===== src/rtl/mult_booth_32_pkg.sv =====
// Shared types and constants for the sequential radix-2 Booth multiplier.
package mult_booth_32_pkg;

    localparam int STEPS = 32;
    localparam logic [4:0] LAST_STEP = 5'(STEPS - 1);

    typedef enum logic [1:0] {
        IDLE = 2'b00,
        LOAD = 2'b01,
        RUN  = 2'b10,
        DONE = 2'b11
    } state_t;

    // 66-bit product register {U, L, q}; U carries one guard bit above the 32-bit sum.
    typedef struct packed {
        logic [32:0] u;
        logic [31:0] l;
        logic        q;
    } acc_t;

endpackage


===== src/rtl/mult_booth_32_if.sv =====
// Operand/strobe and result bundle between the operand latches and the multiplier.
interface mult_booth_32_if;

    logic        ctrl_MULT;
    logic [31:0] data_operandA;
    logic [31:0] data_operandB;
    logic [31:0] data_result;
    logic        data_exception;
    logic        data_resultRDY;

    modport master (
        output ctrl_MULT, data_operandA, data_operandB,
        input  data_result, data_exception, data_resultRDY
    );

    modport slave (
        input  ctrl_MULT, data_operandA, data_operandB,
        output data_result, data_exception, data_resultRDY
    );

endinterface


===== src/rtl/adder_32.sv =====
// 32-bit two's-complement adder with signed-overflow flag; shared add engine of the multdiv path.
module adder_32 (
    input  logic [31:0] a,
    input  logic [31:0] b,
    output logic [31:0] sum,
    output logic        ov
);

    assign sum = a + b;
    assign ov  = (a[31] == b[31]) && (sum[31] != a[31]);

endmodule


===== src/rtl/mult_booth_32_booth_step.sv =====
// One combinational radix-2 Booth iteration: select addend, add into U, shift {U, L, q} right.
module booth_step
    import mult_booth_32_pkg::*;
(
    input  acc_t        acc,
    input  logic [31:0] m,
    input  logic [31:0] neg_m,
    output acc_t        acc_next
);

    logic [31:0] b;
    logic        b32;
    logic [31:0] s;
    logic        ov;
    logic        c32;
    logic        s32;

    // NOTE: defaults come first so every path assigns b/b32 and no latch is inferred.
    always_comb begin
        b   = '0;
        b32 = 1'b0;
        unique case ({acc.l[0], acc.q})
            2'b01: begin
                b   = m;
                b32 = m[31];
            end
            2'b10: begin
                b   = neg_m;
                // -M as a 33-bit value: +2^31 for M=0x80000000, zero for M=0.
                b32 = ~m[31] & (m != '0);
            end
            default: ;
        endcase
    end

    adder_32 u_add (
        .a   (acc.u[31:0]),
        .b   (b),
        .sum (s),
        .ov  (ov)
    );

    // Recover the carry out of bit 31 from the overflow flag to extend the sum to 33 bits.
    assign c32 = s[31] ^ acc.u[31] ^ b[31] ^ ov;
    assign s32 = acc.u[32] ^ b32 ^ c32;

    assign acc_next.u = {s32, s32, s[31:1]};
    assign acc_next.l = {s[0], acc.l[31:1]};
    assign acc_next.q = acc.l[0];

endmodule


===== src/rtl/mult_booth_32.sv =====
// Sequential 32x32 signed Booth multiplier: low product word, overflow flag, one-cycle ready pulse.
module mult_booth_32
    import mult_booth_32_pkg::*;
(
    input  logic             clock,
    input  logic             reset,
    mult_booth_32_if.slave   bus
);

    state_t      state;
    state_t      state_next;
    acc_t        acc;
    acc_t        step_next;
    logic [31:0] m;
    logic [31:0] neg_m;
    logic [31:0] neg_m_sum;
    logic        unused_neg_ov;
    logic [4:0]  count;
    logic [31:0] result;
    logic        exception;
    logic        rdy;
    logic        start;
    logic        last_step;

    assign start     = bus.ctrl_MULT;
    assign last_step = (state == RUN) && (count == LAST_STEP);

    adder_32 u_neg (
        .a   (~m),
        .b   (32'h1),
        .sum (neg_m_sum),
        .ov  (unused_neg_ov)
    );

    booth_step u_step (
        .acc      (acc),
        .m        (m),
        .neg_m    (neg_m),
        .acc_next (step_next)
    );

    // A start strobe preempts whatever operation is in flight.
    always_comb begin
        state_next = state;
        if (start) begin
            state_next = LOAD;
        end else begin
            unique case (state)
                IDLE:    state_next = IDLE;
                LOAD:    state_next = RUN;
                RUN:     state_next = (count == LAST_STEP) ? DONE : RUN;
                DONE:    state_next = IDLE;
                default: state_next = IDLE;
            endcase
        end
    end

    // NOTE: sequential state uses non-blocking assignments so all registers update from pre-edge values.
    always_ff @(posedge clock or posedge reset) begin
        if (reset) begin
            state     <= IDLE;
            acc       <= '0;
            m         <= '0;
            neg_m     <= '0;
            count     <= '0;
            result    <= '0;
            exception <= 1'b0;
            rdy       <= 1'b0;
        end else begin
            state <= state_next;
            rdy   <= 1'b0;
            if (start) begin
                m     <= bus.data_operandA;
                acc   <= '{u: '0, l: bus.data_operandB, q: 1'b0};
                count <= '0;
            end else begin
                if (state == LOAD) begin
                    neg_m <= neg_m_sum;
                end
                if (state == RUN) begin
                    acc   <= step_next;
                    count <= count + 5'd1;
                end
                if (last_step) begin
                    result    <= step_next.l;
                    exception <= (step_next.u != {33{step_next.l[31]}});
                    rdy       <= 1'b1;
                end
            end
        end
    end

    assign bus.data_result    = result;
    assign bus.data_exception = exception;
    assign bus.data_resultRDY = rdy;

endmodule


===== src/flat_wrapper.sv =====
// flat-port wrapper written by rule: the top's interface ports become plain ports
module mult_booth_32_flat import mult_booth_32_pkg::*;
  (clock, reset, bus_ctrl_MULT, bus_data_operandA, bus_data_operandB, bus_data_result, bus_data_exception, bus_data_resultRDY);
  mult_booth_32_if bus_i ();
  input  logic clock;
  input  logic reset;
  input wire logic [$bits(bus_i.ctrl_MULT)-1:0] bus_ctrl_MULT;
  input wire logic [$bits(bus_i.data_operandA)-1:0] bus_data_operandA;
  input wire logic [$bits(bus_i.data_operandB)-1:0] bus_data_operandB;
  output wire logic [$bits(bus_i.data_result)-1:0] bus_data_result;
  output wire logic [$bits(bus_i.data_exception)-1:0] bus_data_exception;
  output wire logic [$bits(bus_i.data_resultRDY)-1:0] bus_data_resultRDY;
  assign bus_i.ctrl_MULT = bus_ctrl_MULT;
  assign bus_i.data_operandA = bus_data_operandA;
  assign bus_i.data_operandB = bus_data_operandB;
  assign bus_data_result = bus_i.data_result;
  assign bus_data_exception = bus_i.data_exception;
  assign bus_data_resultRDY = bus_i.data_resultRDY;
  mult_booth_32 u_core (.clock(clock), .reset(reset), .bus(bus_i));
endmodule

===== config.mk =====
export PLATFORM = ihp-sg13g2
export DESIGN_NAME = mult_booth_32_flat
export DESIGN_NICKNAME = d
export VERILOG_FILES = /design/src/rtl/mult_booth_32_pkg.sv /design/src/rtl/mult_booth_32_if.sv /design/src/rtl/adder_32.sv /design/src/rtl/mult_booth_32_booth_step.sv /design/src/rtl/mult_booth_32.sv /design/src/flat_wrapper.sv
export SDC_FILE = /design/constraint.sdc
export NUM_CORES = 1
export LEC_CHECK = 0
export BUFFER_PORTS_ARGS = -buffer_cell sg13g2_buf_1
export CORE_ASPECT_RATIO = 1.5
export CORE_MARGIN = 35
export CORE_UTILIZATION = 54
export DETAILED_ROUTE_END_ITERATION = 10
export HOLD_SLACK_MARGIN = 0.1
export PLACE_DENSITY = 0.78
export SLEW_MARGIN = 10
export SYNTH_ARGS = -nofsm -noshare
export SYNTH_HDL_FRONTEND = slang
export SYNTH_HIERARCHICAL = 1
export SYNTH_SLANG_ARGS = --single-unit

===== constraint.sdc =====
create_clock -name clock -period 3.85 [get_ports clock]
set_clock_uncertainty 0.15 [all_clocks]
set_input_delay 0.5775 -clock clock [delete_from_list [all_inputs] [get_ports clock]]
set_output_delay 0.5775 -clock clock [all_outputs]
set_load 0.005 [all_outputs]

==> impl_metrics.csv <==
group,metric,value,unit
place,dp_hpwl,30270,um
clock_tree,clk_pin_slew_worst_paths,0.03,ns
cells_and_area,area_growth,17.69,%
critical_path,r2r_start,"u_core/acc[0]$_DFFE_PP0P_",
clock_tree,cts_tree,"done",
synth,syn_inst,1294,
power,power.share.clock,32.6,%
critical_path,cp.required,3.97,ns
run_status,status,"complete, but fails checks",
clock_tree,numCtsBuffers,49,
clock_tree,clkSinkCount,171,
critical_path,cp-start-kind,"register",
timing,fmax,267.7,MHz
timing,fin_ws,0.1151,ns
timing,max_slew.worst_pin.slew,0.4039,ns
clock_tree,clockRootBuffer,"buf_8",
cells_and_area,num-nets-final,1691,
detailed_routing,metal4_length,1694,um
timing,setup_viol,0,
floorplanning,taps,0,
global_route,grt_max_degree,17,
timing,finalSetupTns,0,ns
timing,fanout_violations,1,
critical_path,path_class,"register to register",
synth,yosysWarnings,7,
critical_path,crit_fanout,8,
cells_and_area,seq_area,8377,um2
cells_and_area,final_common_cell,"buf_1",
detailed_routing,wirelength,38950,um
critical_path,cp.arrival,3.85,ns
power,power.density,236.3,nW/um2
worst_hold_path,hp-class,"register to register",
clock_tree,clkLatencyLatePin,0.39,ns
run_status,violations,"max-fanout violations",
cells_and_area,antenna_cells,0,
timing,slew_headroom,83.89,%
critical_path,end_kind,"register",
detailed_routing,vias_per_cell,5.824,
clock_tree,h-tree-depth,5,
place,placed_cell_area,21920,um2
detailed_routing,vias,9510,
power,combPwrFrac,17.8,%
clock_tree,clk_path_buf_depth,3,
synth,synth.avg_cell_area,15.63,um2
run,maxCapViolations,0,
floorplanning,die_y,307.0,um
detailed_routing,drt_pre_antenna_iters,5,
floorplanning,rows,61,
detailed_routing,wl_metal2,20900,um
place,io_buffers,100,
floorplanning,ioPinCount,101,
detailed_routing,ant_nets,0,
critical_path,startpoint,"u_core/acc[0]$_DFFE_PP0P_",
power,ir_drop,9.664,mV
power,intPower,4.365,mW
floorplanning,core-area,36410,um2
place,pre_cts_slack,-0.008808,ns
global_route,overflow,0,
timing,period_needed,3.735,ns
timing,slew_violations,0,
floorplanning,dieArea,70020,um2
power,switching_share,22.39,%
detailed_routing,routedWlPerCell,23.85,um
floorplanning,die_w,228.0,um
cells_and_area,multiInputGateArea,10650,um2
detailed_routing,drc,0,
cells_and_area,n_fill_cell,1811,
global_route,grt_pass1_wl,60130,um
power,p_leak,923.8,nW
cells_and_area,drive_gt1_share,4.409,%
power,p_seq_share,49.7,%
place,gp_congestion,0.5211,
detailed_routing,drtIter0Drc,475,
detailed_routing,route.metal3.wl,16350,um
timing,min_period_over_period,97.01,%
power,power_switching,1.259,mW
worst_hold_path,min_from,"u_core/bus.data_result[5]$_DFFE_PP0P_",
global_route,grt_pass1_vias,9252,
floorplanning,initial_core_util,55.55,%
cells_and_area,final_cell_mix,"192 x buf_1, 171 x dfrbpq_1, 157 x nand2_1",
global_route,grtUsageTotal,7.252,%
global_route,antenna_found_initial,0,
power,p_total,5.626,mW
timing,hold_viol,0,
synth,netlist_area,20230,um2
cells_and_area,fin_area,23810,um2
==> flip-flops by register name, indices dropped and copies added (netlist names) <==
register                   cells
u_core/m                      32
u_core/count                   5
u_core/bus.data_exception      1
u_core/neg_m                  32
u_core/bus.data_result        32
u_core/acc                    66
u_core/bus.data_resultRDY      1
u_core/state                   2
==> critical path: stages (launching register included) <==
cell and delay (ns):
dfrbpq_1 0.19, nor2b_1 0.18, buf_1 0.21, a22oi_1 0.11, inv_1 0.08, a22oi_1 0.10, o21ai_1 0.21, a21oi_2 0.13
a221oi_1 0.17, buf_2 0.13, a221oi_1 0.11, a21o_1 0.16, a21oi_2 0.12, a221oi_1 0.14, or2_1 0.13, o21ai_1 0.10
xnor2_1 0.12, xnor2_1 0.11, xnor2_1 0.12, xnor2_1 0.16, buf_2 0.13, and4_1 0.16, nand3_1 0.08, o21ai_1 0.11
nand4_1 0.11, mux2_1 0.13
==> metal layers <==
metal / up-vias / share of wire [%] / global-route usage (%)
Metal2: 4188 / 54 / 18.65
Metal5: - / 0.0026 / 0
Metal1: 5069 / - / -
Metal3: 251 / 42 / 11.07
Metal4: 2 / 4.3 / 0.03690
==> power by group through the flow <==
stage | Combinational [mW] | Clock (mW) | Sequential (mW)
floorplan | 0.785 | 0 | 2.79
global placement | 0.903 | 0 | 2.81
detailed placement | 0.932 | 0 | 2.82
CTS | 0.941 | 1.85 | 2.80
global route | 1.11 | 1.95 | 2.81
finish | 0.999 | 1.83 | 2.80
==> metrics by stage <==
step	hold WS (ns)	util, %	cells
global route	0.1028	65.38	1633
CTS	0.1628	64.50	1608
floorplan	0.1358	-	1442
finish	0.1647	65.38	1633
global placement	0.1497	60.21	1548
detailed placement	0.1517	60.21	1548
==> repair_timing <==
action                                  in CTS  in global routing
pin swaps                                    1                  8
gates resized for setup                      0                  4
setup buffers                                0                 12
endpoints found under the setup margin       1                  1
hold endpoints to repair                     0                 13
hold buffers                                 0                 13
==> path summary, 6_finish.rpt <==
path	endpoint	slack, ns	cells after the start
worst max-delay path	u_core/bus.data_exception$_DFFE_PP0P_	0.12	25
worst min-delay path	u_core/bus.data_result[5]$_DFFE_PP0P_	0.16	1
worst max register to register	u_core/bus.data_exception$_DFFE_PP0P_	0.12	25
worst min register to register	u_core/bus.data_result[5]$_DFFE_PP0P_	0.16	1
max in group asynchronous	u_core/m[4]$_DFFE_PP0P_	2.21	6
min in group asynchronous	u_core/bus.data_exception$_DFFE_PP0P_	0.40	2
==> final cells by class <==
class	count	area share, %
clock buffers	49	6.318
clock inverters	11	0.2515
inverters	85	1.943
multi-input cells	955	44.71
flip-flops and latches	171	35.19
tie cells	150	4.573
repair buffers	212	7.012
No activity file was read; power rests on OpenSTA's default activity.
